`src/rtl/alu_pkg.sv`:
```
// Shared definitions for the UART-ALU command sequencer: opcode values,
// state encoding and opcode validation.
package alu_pkg;

  localparam int NB_OP = 6;

  localparam logic [NB_OP-1:0] OP_ADD = 6'b100000;
  localparam logic [NB_OP-1:0] OP_SUB = 6'b100010;
  localparam logic [NB_OP-1:0] OP_AND = 6'b100100;
  localparam logic [NB_OP-1:0] OP_OR  = 6'b100101;
  localparam logic [NB_OP-1:0] OP_XOR = 6'b100110;
  localparam logic [NB_OP-1:0] OP_NOR = 6'b100111;
  localparam logic [NB_OP-1:0] OP_SRA = 6'b000011;
  localparam logic [NB_OP-1:0] OP_SRL = 6'b000010;

  localparam logic [2:0] ST_WAIT_A  = 3'd0;
  localparam logic [2:0] ST_WAIT_B  = 3'd1;
  localparam logic [2:0] ST_WAIT_OP = 3'd2;
  localparam logic [2:0] ST_SEND    = 3'd3;
  localparam logic [2:0] ST_WAIT_TX = 3'd4;

  typedef enum logic [2:0] {
    WAIT_A  = ST_WAIT_A,
    WAIT_B  = ST_WAIT_B,
    WAIT_OP = ST_WAIT_OP,
    SEND    = ST_SEND,
    WAIT_TX = ST_WAIT_TX
  } state_t;

  function automatic logic op_is_valid(input logic [NB_OP-1:0] op);
    case (op)
      OP_ADD, OP_SUB, OP_AND, OP_OR,
      OP_XOR, OP_NOR, OP_SRA, OP_SRL: op_is_valid = 1'b1;
      default:                        op_is_valid = 1'b0;
    endcase
  endfunction

endpackage

```
`src/rtl/alu_uart_interface_if.sv`:
```
// Bundle between the command sequencer and its UART receiver, transmitter
// and ALU neighbours.
interface alu_uart_interface_if #(
  parameter int DBIT  = 8,
  parameter int NB_OP = 6
);
  logic [DBIT-1:0]  i_rx_data;
  logic             i_rx_done_tick;
  logic [DBIT-1:0]  i_alu_result;
  logic             i_tx_done_tick;
  logic [DBIT-1:0]  o_data_a;
  logic [DBIT-1:0]  o_data_b;
  logic [NB_OP-1:0] o_op;
  logic [DBIT-1:0]  o_tx_data;
  logic             o_tx_start;
  logic             o_busy;
  logic             o_op_error;
  logic             o_timeout;

  // Sequencer side.
  modport slave (
    input  i_rx_data, i_rx_done_tick, i_alu_result, i_tx_done_tick,
    output o_data_a, o_data_b, o_op, o_tx_data, o_tx_start,
           o_busy, o_op_error, o_timeout
  );

  // UART / ALU side.
  modport master (
    output i_rx_data, i_rx_done_tick, i_alu_result, i_tx_done_tick,
    input  o_data_a, o_data_b, o_op, o_tx_data, o_tx_start,
           o_busy, o_op_error, o_timeout
  );
endinterface

```
`src/rtl/alu_uart_interface.sv`:
```
// Collects operand A, operand B and opcode bytes from the UART receiver,
// lets the external ALU evaluate them and hands the result to the transmitter.
module alu_uart_interface
  import alu_pkg::*;
#(
  parameter int DBIT       = 8,
  parameter int NB_OP      = alu_pkg::NB_OP,
  parameter int TIMEOUT    = 1_000_000,
  parameter int NB_TIMEOUT = 20
) (
  input  logic                 i_clock,
  input  logic                 i_reset,
  alu_uart_interface_if.slave  bus
);

  state_t                state, state_next;
  logic [NB_TIMEOUT-1:0] cnt, cnt_next;
  logic                  load_a, load_b, load_op, send, op_err, tmo, expired;

  logic [DBIT-1:0]  data_a, data_b, tx_data;
  logic [NB_OP-1:0] op;
  logic             tx_start, busy, op_error, timeout;

  assign expired = (state == WAIT_B || state == WAIT_OP) &&
                   (cnt == NB_TIMEOUT'(TIMEOUT - 1));

  // NOTE: every signal gets a default before the case so no path leaves one
  // unassigned, which would otherwise infer a latch.
  always_comb begin
    state_next = state;
    load_a     = 1'b0;
    load_b     = 1'b0;
    load_op    = 1'b0;
    send       = 1'b0;
    op_err     = 1'b0;
    tmo        = 1'b0;
    case (state)
      WAIT_A: if (bus.i_rx_done_tick) begin
        load_a     = 1'b1;
        state_next = WAIT_B;
      end
      WAIT_B: if (bus.i_rx_done_tick) begin
        load_b     = 1'b1;
        state_next = WAIT_OP;
      end else if (expired) begin
        tmo        = 1'b1;
        state_next = WAIT_A;
      end
      WAIT_OP: if (bus.i_rx_done_tick) begin
        if (op_is_valid(bus.i_rx_data[NB_OP-1:0])) begin
          load_op    = 1'b1;
          state_next = SEND;
        end else begin
          op_err     = 1'b1;
          state_next = WAIT_A;
        end
      end else if (expired) begin
        tmo        = 1'b1;
        state_next = WAIT_A;
      end
      SEND: begin
        send       = 1'b1;
        state_next = WAIT_TX;
      end
      WAIT_TX: if (bus.i_tx_done_tick) state_next = WAIT_A;
      default: state_next = WAIT_A;
    endcase

    // Counter restarts on every entry into a byte-wait state and idles at zero.
    if ((state_next == WAIT_B || state_next == WAIT_OP) && state_next == state)
      cnt_next = cnt + NB_TIMEOUT'(1);
    else
      cnt_next = '0;
  end

  // NOTE: state is updated with non-blocking assignments so every flop samples
  // the pre-edge values, independent of statement order.
  always_ff @(posedge i_clock or negedge i_reset) begin
    if (!i_reset) begin
      // NOTE: operand and result registers are ordinary flops, so they are
      // reset with everything else and all outputs read 0 after reset.
      state    <= WAIT_A;
      cnt      <= '0;
      data_a   <= '0;
      data_b   <= '0;
      op       <= '0;
      tx_data  <= '0;
      tx_start <= 1'b0;
      busy     <= 1'b0;
      op_error <= 1'b0;
      timeout  <= 1'b0;
    end else begin
      state    <= state_next;
      cnt      <= cnt_next;
      if (load_a)  data_a  <= bus.i_rx_data;
      if (load_b)  data_b  <= bus.i_rx_data;
      if (load_op) op      <= bus.i_rx_data[NB_OP-1:0];
      if (send)    tx_data <= bus.i_alu_result;
      tx_start <= send;
      busy     <= (state_next == SEND || state_next == WAIT_TX);
      op_error <= op_err;
      timeout  <= tmo;
    end
  end

  assign bus.o_data_a   = data_a;
  assign bus.o_data_b   = data_b;
  assign bus.o_op       = op;
  assign bus.o_tx_data  = tx_data;
  assign bus.o_tx_start = tx_start;
  assign bus.o_busy     = busy;
  assign bus.o_op_error = op_error;
  assign bus.o_timeout  = timeout;

endmodule
```
`src/flat_wrapper.sv`:
```
// flat-port wrapper written by rule: the top's interface ports become plain ports
module alu_uart_interface_flat import alu_pkg::*;
#(
  parameter int DBIT       = 8,
  parameter int NB_OP      = alu_pkg::NB_OP,
  parameter int TIMEOUT    = 1_000_000,
  parameter int NB_TIMEOUT = 20
)
  (i_clock, i_reset, bus_i_rx_data, bus_i_rx_done_tick, bus_i_alu_result, bus_i_tx_done_tick, bus_o_data_a, bus_o_data_b, bus_o_op, bus_o_tx_data, bus_o_tx_start, bus_o_busy, bus_o_op_error, bus_o_timeout);
  alu_uart_interface_if #(.DBIT(DBIT), .NB_OP(NB_OP)) bus_i ();
  input  logic i_clock;
  input  logic i_reset;
  input wire logic [$bits(bus_i.i_rx_data)-1:0] bus_i_rx_data;
  input wire logic [$bits(bus_i.i_rx_done_tick)-1:0] bus_i_rx_done_tick;
  input wire logic [$bits(bus_i.i_alu_result)-1:0] bus_i_alu_result;
  input wire logic [$bits(bus_i.i_tx_done_tick)-1:0] bus_i_tx_done_tick;
  output wire logic [$bits(bus_i.o_data_a)-1:0] bus_o_data_a;
  output wire logic [$bits(bus_i.o_data_b)-1:0] bus_o_data_b;
  output wire logic [$bits(bus_i.o_op)-1:0] bus_o_op;
  output wire logic [$bits(bus_i.o_tx_data)-1:0] bus_o_tx_data;
  output wire logic [$bits(bus_i.o_tx_start)-1:0] bus_o_tx_start;
  output wire logic [$bits(bus_i.o_busy)-1:0] bus_o_busy;
  output wire logic [$bits(bus_i.o_op_error)-1:0] bus_o_op_error;
  output wire logic [$bits(bus_i.o_timeout)-1:0] bus_o_timeout;
  assign bus_i.i_rx_data = bus_i_rx_data;
  assign bus_i.i_rx_done_tick = bus_i_rx_done_tick;
  assign bus_i.i_alu_result = bus_i_alu_result;
  assign bus_i.i_tx_done_tick = bus_i_tx_done_tick;
  assign bus_o_data_a = bus_i.o_data_a;
  assign bus_o_data_b = bus_i.o_data_b;
  assign bus_o_op = bus_i.o_op;
  assign bus_o_tx_data = bus_i.o_tx_data;
  assign bus_o_tx_start = bus_i.o_tx_start;
  assign bus_o_busy = bus_i.o_busy;
  assign bus_o_op_error = bus_i.o_op_error;
  assign bus_o_timeout = bus_i.o_timeout;
  alu_uart_interface #(.DBIT(DBIT), .NB_OP(NB_OP), .TIMEOUT(TIMEOUT), .NB_TIMEOUT(NB_TIMEOUT)) u_core (.i_clock(i_clock), .i_reset(i_reset), .bus(bus_i));
endmodule
```
`config.mk`:
```
export PLATFORM = ihp-sg13g2
export DESIGN_NAME = alu_uart_interface_flat
export DESIGN_NICKNAME = d
export VERILOG_FILES = /design/src/rtl/alu_pkg.sv /design/src/rtl/alu_uart_interface_if.sv /design/src/rtl/alu_uart_interface.sv /design/src/flat_wrapper.sv
export SDC_FILE = /design/constraint.sdc
export NUM_CORES = 1
export LEC_CHECK = 0
export ABC_AREA = 1
export ABC_CLOCK_PERIOD_IN_PS = 2200
export BUFFER_PORTS_ARGS = -buffer_cell sg13g2_buf_2
export CORE_AREA = 18 18 109 112
export DETAILED_ROUTE_END_ITERATION = 6
export DIE_AREA = 0 0 127 130
export HOLD_SLACK_MARGIN = 0.08
export PLACE_DENSITY = 0.8
export RECOVER_POWER = 25
export SLEW_MARGIN = 10
export SYNTH_ARGS = -nofsm -noshare
export SYNTH_HDL_FRONTEND = slang
export SYNTH_SLANG_ARGS = --single-unit
```
`constraint.sdc`:
```
create_clock -name i_clock -period 2.2 [get_ports i_clock]
set_input_delay 0.44 -clock i_clock [delete_from_list [all_inputs] [get_ports i_clock]]
set_output_delay 0.44 -clock i_clock [all_outputs]
set_load 0.02 [all_outputs]
```
==> results of run 1 <==
==> final cells by class <==
cell class                      count  area (µm²)
Multi-Input combinational cell    140        1297
Inverter                           31       183.3
Sequential cell                    57        2792
Fill cell                         413        2934
Clock buffer                       17       391.9
Clock inverter                      7       38.10
Timing Repair Buffer               69       593.3
==> per-stage QoR <==
step                cell area, µm²  worst slack, ps  util, %  power (W)  instances
floorplan                     4316            624.4        -   0.002336        234
global placement              4870            419.2    59.17   0.002639        297
detailed placement            4870            353.5    59.17   0.002667        297
CTS                           5300            429.9    64.40   0.003535        321
global route                  5296            172.5    64.35   0.003661        321
finish                        5296            413.6    64.35   0.003509        321
==> state kept, by name, summed over array words and instances, names as in the netlist <==
signal / cells
u_core.bus.o_data_a: 8
u_core.bus.o_busy: 1
u_core.bus.o_timeout: 1
u_core.bus.o_tx_start: 1
u_core.bus.o_tx_data: 8
u_core.cnt: 20
u_core.bus.o_data_b: 8
u_core.state: 3
u_core.bus.o_op_error: 1
u_core.bus.o_op: 6
==> synthesized netlist by cell type <==
cell and n:
dfrbpq_1 57, nand2_1 31, inv_1 29, nor2_1 28, o21ai_1 20, nor3_1 19
mux2_1 8, a21oi_1 6, buf_1 6, nand3_1 4, nor2b_1 4, nor3_2 4
nand4_1 3, nor4_1 3, nand2_2 2, nand2b_1 2, nand3b_1 2, and2_1 1
inv_2 1, inv_8 1, nand2b_2 1, nor2_2 1, nor2b_2 1
==> worst max-delay path by stage <==
stage                      to  slack [ps]  depth (start not counted)
2_1_floorplan  u_core.cnt[19]         620                         11
3_3_place_gp   u_core.cnt[17]         420                         12
3_5_place_dp   u_core.cnt[17]         350                         12
4_1_cts        u_core.cnt[17]         430                         11
5_1_grt        u_core.cnt[17]         170                         11
6_report       u_core.cnt[19]         410                         11
==> routing by layer <==
metal   vias to the layer above  GRT usage, %  share of wire (%)
Metal5                        -             0                  0
Metal4                        0             0                1.6
Metal3                       27         9.738                 43
Metal2                      778         18.31                 56
Metal1                      978             -                  -
==> worst reg2reg max path, stage delays in order, from the launching register on <==
cell,delay [ps]
dfrbpq_1,240
inv_8,40
nor3_2,140
nand4_1,210
nor3_2,160
nand3_1,170
nor3_2,150
nand3_1,200
nor3_2,170
nand2_2,90
nand2b_2,40
nor2b_2,90
==> power groups by stage <==
stage | registers (W) | clock network (W) | logic (W)
2_1_floorplan | 0.00206 | 0 | 0.000277
3_3_place_gp | 0.00192 | 0 | 0.000720
3_5_place_dp | 0.00192 | 0 | 0.000743
4_1_cts | 0.00192 | 0.000869 | 0.000749
5_1_grt | 0.00194 | 0.000912 | 0.000809
6_report | 0.00192 | 0.000858 | 0.000736
==> cells by family (layout without fill, tap and decap cells) <==
group | count (synthesis) | after routing | synth area share (%)
DFF | 57 | 57 | 64.69
and+or+nand+nor | 106 | 106 | 21.23
AOI/OAI and AO/OA | 26 | 26 | 5.464
buffers and inverters | 37 | 124 | 5.254
muxes | 8 | 8 | 3.363
==> metrics, run 1 <==
Pre-Repair DR Iteration Count 4; final setup fails 0; Worst-Margin Slew 289.4 ps; P_sw 0.0008449 W; post-synth cell types 23; worst vdd ir 0.006085 V; post-route ant nets 0; internal power 0.002664 W; CTS tree done; Metal4 wire length 123 µm; Worst Min Path Start u_core.bus.o_op[3]; full die area 16,510 µm²; wire per inst 23.28 µm; share of synthesized area occupied by flip-flops and latches 64.69%; max incr delay on CP 240 ps; Max H-tree Level 4; fin crit share 81.20%; syn_nets 254; post_cts resized 0; Leak 216.6 nW; drc violations 0; Crit Path Category reg -> reg; CP Cell Sequence inv_8 -> nor3_2 -> nand4_1 -> nor3_2 -> nand3_1 -> nor3_2 -> nand3_1 -> nor3_2 -> nand2_2 -> nand2b_2 -> nor2b_2; Clk network pwr share 24.4%; core area 8230 µm²; hold_ws 273.8 ps; clk buf depth 2; DRT Wirelength 7473 µm; hold_buf cts 0; Final #Nets 336; Worst-path clk slew 30 ps; clock tree sinks 57; failing checks max-fanout violations; DIE WIDTH 127 µm; Fin. Hold Viols 0; fin. max-slew vios 0; status finished, violations left; post-CTS setup buffers 0; Layout Skew 3.523 ps; fmax 0.5598 GHz; clock root cell buf_4; post-detail-place hpwl 5704 µm; FF-to-FF setup slack 410 ps; largest cells by area after synthesis dfrbpq_1 (65%), nand2_1 (5.2%), nor2_1 (4.7%), o21ai_1 (4.2%), nor3_1 (4.0%); Critical-path top delay cell dfrbpq_1; Area Growth Syn to Fin 22.70%; Post-Syn Instances 234; Hold Path End u_core.bus.o_op[3]; most common cell after layout, fill and taps aside dfrbpq_1; CP Capture Type flip-flop; Worst Hold Depth 1; Initial DRC Count 146; post-synth top area cell dfrbpq_1; commonest cells after routing, fill and taps aside dfrbpq_1 (57), buf_2 (51), inv_1 (36); grt total ovfl 0; reg2reg path depth 11; number of vias per cell 5.555; DRT Metal2 WL 4162 µm; setup_tns 0 ps; Yosys top cell area share 64.69%; CTS buffer count 17; power density over the cells 662.5 nW/µm²; cell mode on critical path nor3_2; number of global-route vias before repair 1,905; initial antenna violation count 0; Starting Density 52.45%; reg2reg start u_core.cnt[3]; max_cap viols 0; CP delay by family, top simple AND/OR/NAND/NOR gates; Well-Tap Cells 0; first-pass GRT wire length 12,100 µm; part of the power in registers 54.6%; DR WL Metal3 3187 µm; RSZ-0062 raised after global routing no; IO Pins 54; WP buf/inv 1; Comb pwr share 21.0%; Worst Setup Start Kind flip-flop; max-fanout violation count 1; proportion of layout cells with a drive suffix above 1 24.61%; largest net degree at the start of global routing 17; peak fanout along the critical path 4; RePlAce Congestion 0.5022; Worst Path Arrival 2000 ps; worst skew pair latency 330 ps; Crit Reg-Reg Endpoint u_core.cnt[19]; Yosys warnings 1; total track usage 6.784%; ant diodes 0; worst hold path class reg -> reg; Post-Syn Area 4316 µm²; Slew headroom 88.46%; #FFs+latches synth 57; Mean Syn Cell Area 18.45 µm²; IO Port Bufs 53; site row count 24; crit path from u_core.cnt[3]; critical path required time 2410 ps; total number of vias 1,783; die height 130 µm; Min Clock Period, post-route 1786 ps; Sw Share 24.08%
No activity file was read; power rests on OpenSTA's default activity.
==> run 2, diff against run 1 <==
- ABC_CLOCK_PERIOD_IN_PS: 2200 -> 1800
- clock period: 2.2 -> 1.8 ns (I/O delays scaled with it)
==> run 2 against run 1 <==
  * Routed wire length down 1.5%
  * Highest routed layer unchanged
  * Sequential power up 22%
  * Largest power group unchanged
  * Register-to-register slack worse by 420 ps
  * The run ends with max-fanout violations, negative setup slack unresolved
  * Maximum frequency down 1.2%
  * Critical endpoint unchanged
  * Die area unchanged
  * Via count up 4.2%
  * Non-clock buffer count up 14
  * First-iteration DRC count down 9.6%
==> metrics, run 2 (synthesis results as in run 1) <==
power density over the cells 790.6 nW/µm²; Max H-tree Level 4; fin crit share 100.4%; total track usage 6.514%; Starting Density 52.45%; Min Clock Period, post-route 1808 ps; site row count 24; FF-to-FF setup slack -8 ps; worst hold path class in -> reg; Well-Tap Cells 0; Fin. Hold Viols 0; CTS tree done; IO Port Bufs 53; fmax 0.5531 GHz; CP endpoint u_core.cnt[19]; crit path from u_core.cnt[1]; fin. max-slew vios 0; full die area 16,510 µm²; final setup fails 1; post-route core utilization 65.76%; commonest cells after routing, fill and taps aside dfrbpq_1 (54), buf_2 (52), inv_1 (36); CP Cell Sequence nand2_2 -> nor3_2 -> nand4_1 -> nor3_2 -> nand3_1 -> nor3_2 -> nand3_1 -> nor3_2 -> nand2_2 -> nand2b_2 -> nor2b_2; CTS buffer count 17; max FFs per register 20; clk buf depth 2; total number of vias 1,858; Crit Reg-Reg Endpoint u_core.cnt[19]; GR Util Metal2 16.86%; Critical-path top delay cell nor3_2; post-detail-place hpwl 5664 µm; wire per inst 21.96 µm; Layout Skew 2.616 ps; Worst Setup Start Kind flip-flop; largest net degree at the start of global routing 17; GRT busiest layer Metal2; ant diodes 0; cell mode on critical path nor3_2; Worst-Margin Slew 241.5 ps; RePlAce Congestion 0.5052; setup_tns -7.831 ps; Leak 213.1 nW; worst skew pair latency 320 ps; core area 8230 µm²; status finished, violations left; CP Capture Type flip-flop; IO Pins 54; grt total ovfl 0; number of vias per cell 5.546; worst vdd ir 0.005195 V; peak fanout along the critical path 4; first-pass GRT wire length 11,570 µm; Worst Path Arrival 2010 ps; critical path required time 2010 ps; Crit Path Category reg -> reg; Pre-Repair DR Iteration Count 4; clock tree sinks 57; initial antenna violation count 0; max_cap viols 0; max-fanout violation count 1; dpl ws 7.980 ps; Area Growth Syn to Fin 25.39%; Initial DRC Count 132; GR Layer Usage Metal4 0%; number of global-route vias before repair 1,893; die height 130 µm; most common cell after layout, fill and taps aside dfrbpq_1; Worst-path clk slew 30 ps; proportion of layout cells with a drive suffix above 1 25.07%; Biggest register u_core.cnt; DRT Wirelength 7358 µm; max incr delay on CP 200 ps; drc violations 0; reg2reg path depth 11; DIE WIDTH 127 µm; failing checks max-fanout violations, negative setup slack; clock root cell buf_4; final worst slack -7.831 ps; grt Metal3 use 9.913%; RSZ-0062 raised after global routing yes; post-route ant nets 0; Slew headroom 90.37%; reg2reg start u_core.cnt[1]; Final #Nets 350
[run 2: cell count changes in the layout (fill, tap and decap cells not counted), sizes merged]
cell,change
buf,+14
[run 2: stage by stage]
step,total power (W),std cells,hold WS [ps],cell area (µm²)
2_1_floorplan,0.002856,234,259.0,4316
3_3_place_gp,0.003231,301,264.9,4906
3_5_place_dp,0.003262,301,270.1,4906
4_1_cts,0.004309,325,195.5,5336
5_1_grt,0.004472,335,200.6,5412
6_report,0.004279,335,203.2,5412
[run 2: final cells by class]
class | count | area [µm²]
clock buffer | 17 | 391.9
fill | 401 | 2818
timing repair buffer | 83 | 704.0
multi-input combinational | 140 | 1297
clock inverter | 7 | 38.10
sequential | 57 | 2798
inverter | 31 | 183.3
[run 2: worst min-delay path by stage]
| stage | startpoint | end | slack (ps) | depth (start not counted) |
|---|---|---|---|---|
| final | bus_i_rx_done_tick | u_core.bus.o_timeout | 200 | 2 |
| after CTS | bus_i_rx_done_tick | u_core.bus.o_timeout | 200 | 2 |
| after global placement | u_core.bus.o_op[3] | u_core.bus.o_op[3] | 260 | 1 |
| after global routing | bus_i_rx_done_tick | u_core.bus.o_timeout | 200 | 2 |
| after detailed placement | u_core.bus.o_op[4] | u_core.bus.o_op[4] | 270 | 1 |
| after floorplan | u_core.cnt[0] | u_core.cnt[0] | 260 | 1 |
[run 2: power breakdown]
part | switching (W) | internal [W]
Combinational | 0.000538 | 0.000367
Clock | 0.000358 | 0.000679
Sequential | 0.000113 | 0.00222
Total | 0.00101 | 0.00327
[run 2: critical path: cells and delay by family, from the launching register on]
kind	cells	cell delay, ps
flops	1	190
simple gates	11	1490
[run 2: repair_timing]
action	4_1_cts	5_1_grt
setup endpoints to repair	0	7
hold buffers	0	0
gates resized for setup	0	3
setup buffers	0	10
[run 2: layer usage]
layer	part of all wire, %	routed length, µm
Metal5	0	0
Metal2	55	4072
Metal4	1.3	96
Metal3	43	3189
==> run 3, diff against run 2 <==
- ABC_CLOCK_PERIOD_IN_PS: 1800 -> 2029
- clock period: 1.8 -> 2.03 ns (I/O delays scaled with it)
==> run 3 against run 2 <==
  * Clock skew is 2.9 ps higher
  * Global-route usage fell by 0.092 points
  * Via count fell by 5.0%
  * Die area unchanged
  * Highest routed layer unchanged
  * Total power shrank 11%
  * Non-clock buffer count down 11
  * Largest cell class unchanged
  * The flow finishes with violations (max-fanout violations)
==> metrics, run 3 (synthesis results as in run 1) <==
Worst Path Arrival 1980 ps; total track usage 6.421%; post-route core utilization 64.62%; worst skew pair latency 330 ps; site row count 24; largest net degree at the start of global routing 17; CP Capture Type flip-flop; ant diodes 0; fin crit share 87.22%; peak fanout along the critical path 4; Slew headroom 90.78%; full die area 16,510 µm²; clock root cell buf_4; post-route ant nets 0; internal power 0.002887 W; post-CTS setup buffers 0; power density over the cells 712.4 nW/µm²; critical path required time 2240 ps; RePlAce Congestion 0.5051; grt total ovfl 0; P_sw 0.0009014 W; Worst-path clk slew 30 ps; number of vias per cell 5.451; Worst Min Path Start bus_i_rx_done_tick; fmax 0.5648 GHz; Final #Nets 339; Clk network pwr share 24.3%; Starting Density 52.45%; wire per inst 22.42 µm; max FFs per register 20; Pre-Repair DR Iteration Count 4; total number of vias 1,766; Well-Tap Cells 0; hold_buf cts 0; Hold Path End u_core.bus.o_timeout; DRT Metal2 WL 4061 µm; Worst Hold Depth 2; clock tree sinks 57; max-fanout violation count 1; die height 130 µm; Crit Path Category reg -> reg; max_cap viols 0; Comb pwr share 20.9%; post-detail-place hpwl 5698 µm; worst hold path class in -> reg; Initial DRC Count 78; worst vdd ir 0.004865 V; placed cell area 4884 µm²; Worst-Margin Slew 231.2 ps; Area Growth Syn to Fin 23.20%; number of global-route vias before repair 1,888; DR WL Metal3 3162 µm; Max H-tree Level 4; IO Port Bufs 53; clk buf depth 2; DIE WIDTH 127 µm; final setup fails 0; Fin. Hold Viols 0; first-pass GRT wire length 11,540 µm; DRT Wirelength 7265 µm; FF-to-FF setup slack 260 ps; Fill cells 422; reg2reg path depth 11; Leak 211.4 nW; commonest cells after routing, fill and taps aside dfrbpq_1 (57), buf_2 (51), inv_1 (36); reg2reg start u_core.cnt[3]; setup_tns 0 ps; post_cts resized 0; fin. max-slew vios 0; Tot Pwr 0.003788 W; initial antenna violation count 0; CTS buffer count 17; Worst Setup Start Kind flip-flop; Min Clock Period, post-route 1771 ps; most common cell after layout, fill and taps aside dfrbpq_1; Layout Skew 5.519 ps; Metal4 wire length 41 µm; status finished, violations left; Crit Reg-Reg Endpoint u_core.cnt[19]; Sw Share 23.79%; part of the power in registers 54.8%; RSZ-0062 raised after global routing no; post-route cell area 5318 µm²; hold_ws 254.5 ps; failing checks max-fanout violations; CTS tree done; proportion of layout cells with a drive suffix above 1 24.38%; IO Pins 54; core area 8230 µm²; drc violations 0; Biggest register u_core.cnt
==> run 3: changes by cell type in the layout (fill, tap and decap cells not counted) <==
| cell | delta |
|---|---|
| buf_2 | -1 |
| dfrbpq_1 | +3 |
| dfrbpq_2 | -3 |
| buf_1 | -9 |
| buf_4 | -1 |
==> run 3: routing by layer <==
metal | part of all wire, % | global-route usage, % | up-vias
Metal2 | 56 | 16.36 | 777
Metal3 | 44 | 9.978 | 10
Metal1 | - | - | 979
Metal5 | 0 | 0 | -
Metal4 | 0.56 | 0 | 0
==> run 3: layout make-up <==
| cell class | count | area [µm²] | share of cell area [%] |
|---|---|---|---|
| Inverter | 31 | 183.3 | 3.446 |
| Multi-Input combinational cell | 140 | 1297 | 24.39 |
| Clock inverter | 7 | 38.10 | 0.7165 |
| Clock buffer | 17 | 391.9 | 7.369 |
| Timing Repair Buffer | 72 | 615.1 | 11.57 |
| Sequential cell | 57 | 2792 | 52.51 |
==> run 3: worst max-delay path, stage by stage (launching register included) <==
cell,delay [ps]
dfrbpq_1,240
inv_8,40
nor3_2,130
nand4_1,200
nor3_2,150
nand3_1,160
nor3_2,150
nand3_1,200
nor3_2,180
nand2_2,90
nand2b_2,30
nor2b_2,90
==> run 3: worst max path at each step <==
stage | from | to | slack (ps) | cells past startpoint
after floorplan | u_core.cnt[3] | u_core.cnt[19] | 450 | 11
after global routing | u_core.cnt[3] | u_core.cnt[19] | 10 | 11
final | u_core.cnt[3] | u_core.cnt[19] | 260 | 11
after detailed placement | bus_i_rx_data[2] | u_core.cnt[17] | 160 | 12
after global placement | bus_i_rx_data[2] | u_core.cnt[17] | 220 | 12
after CTS | u_core.cnt[3] | u_core.cnt[19] | 280 | 11
==> run 3: power groups by stage <==
stage / logic, W / registers, W / clock network [W]
4_1_cts: 0.000806 / 0.00208 / 0.000934
3_5_place_dp: 0.000804 / 0.00209 / 0
5_1_grt: 0.000871 / 0.00210 / 0.000981
6_report: 0.000792 / 0.00207 / 0.000921
2_1_floorplan: 0.000300 / 0.00223 / 0
3_3_place_gp: 0.000784 / 0.00208 / 0
==> run 3: metrics by stage <==
step                      instances  worst slack [ps]
after global placement          299             217.4
after CTS                       323             281.4
after global routing            324             11.14
after detailed placement        299             163.9
after floorplan                 234             454.4
final                           324             259.4
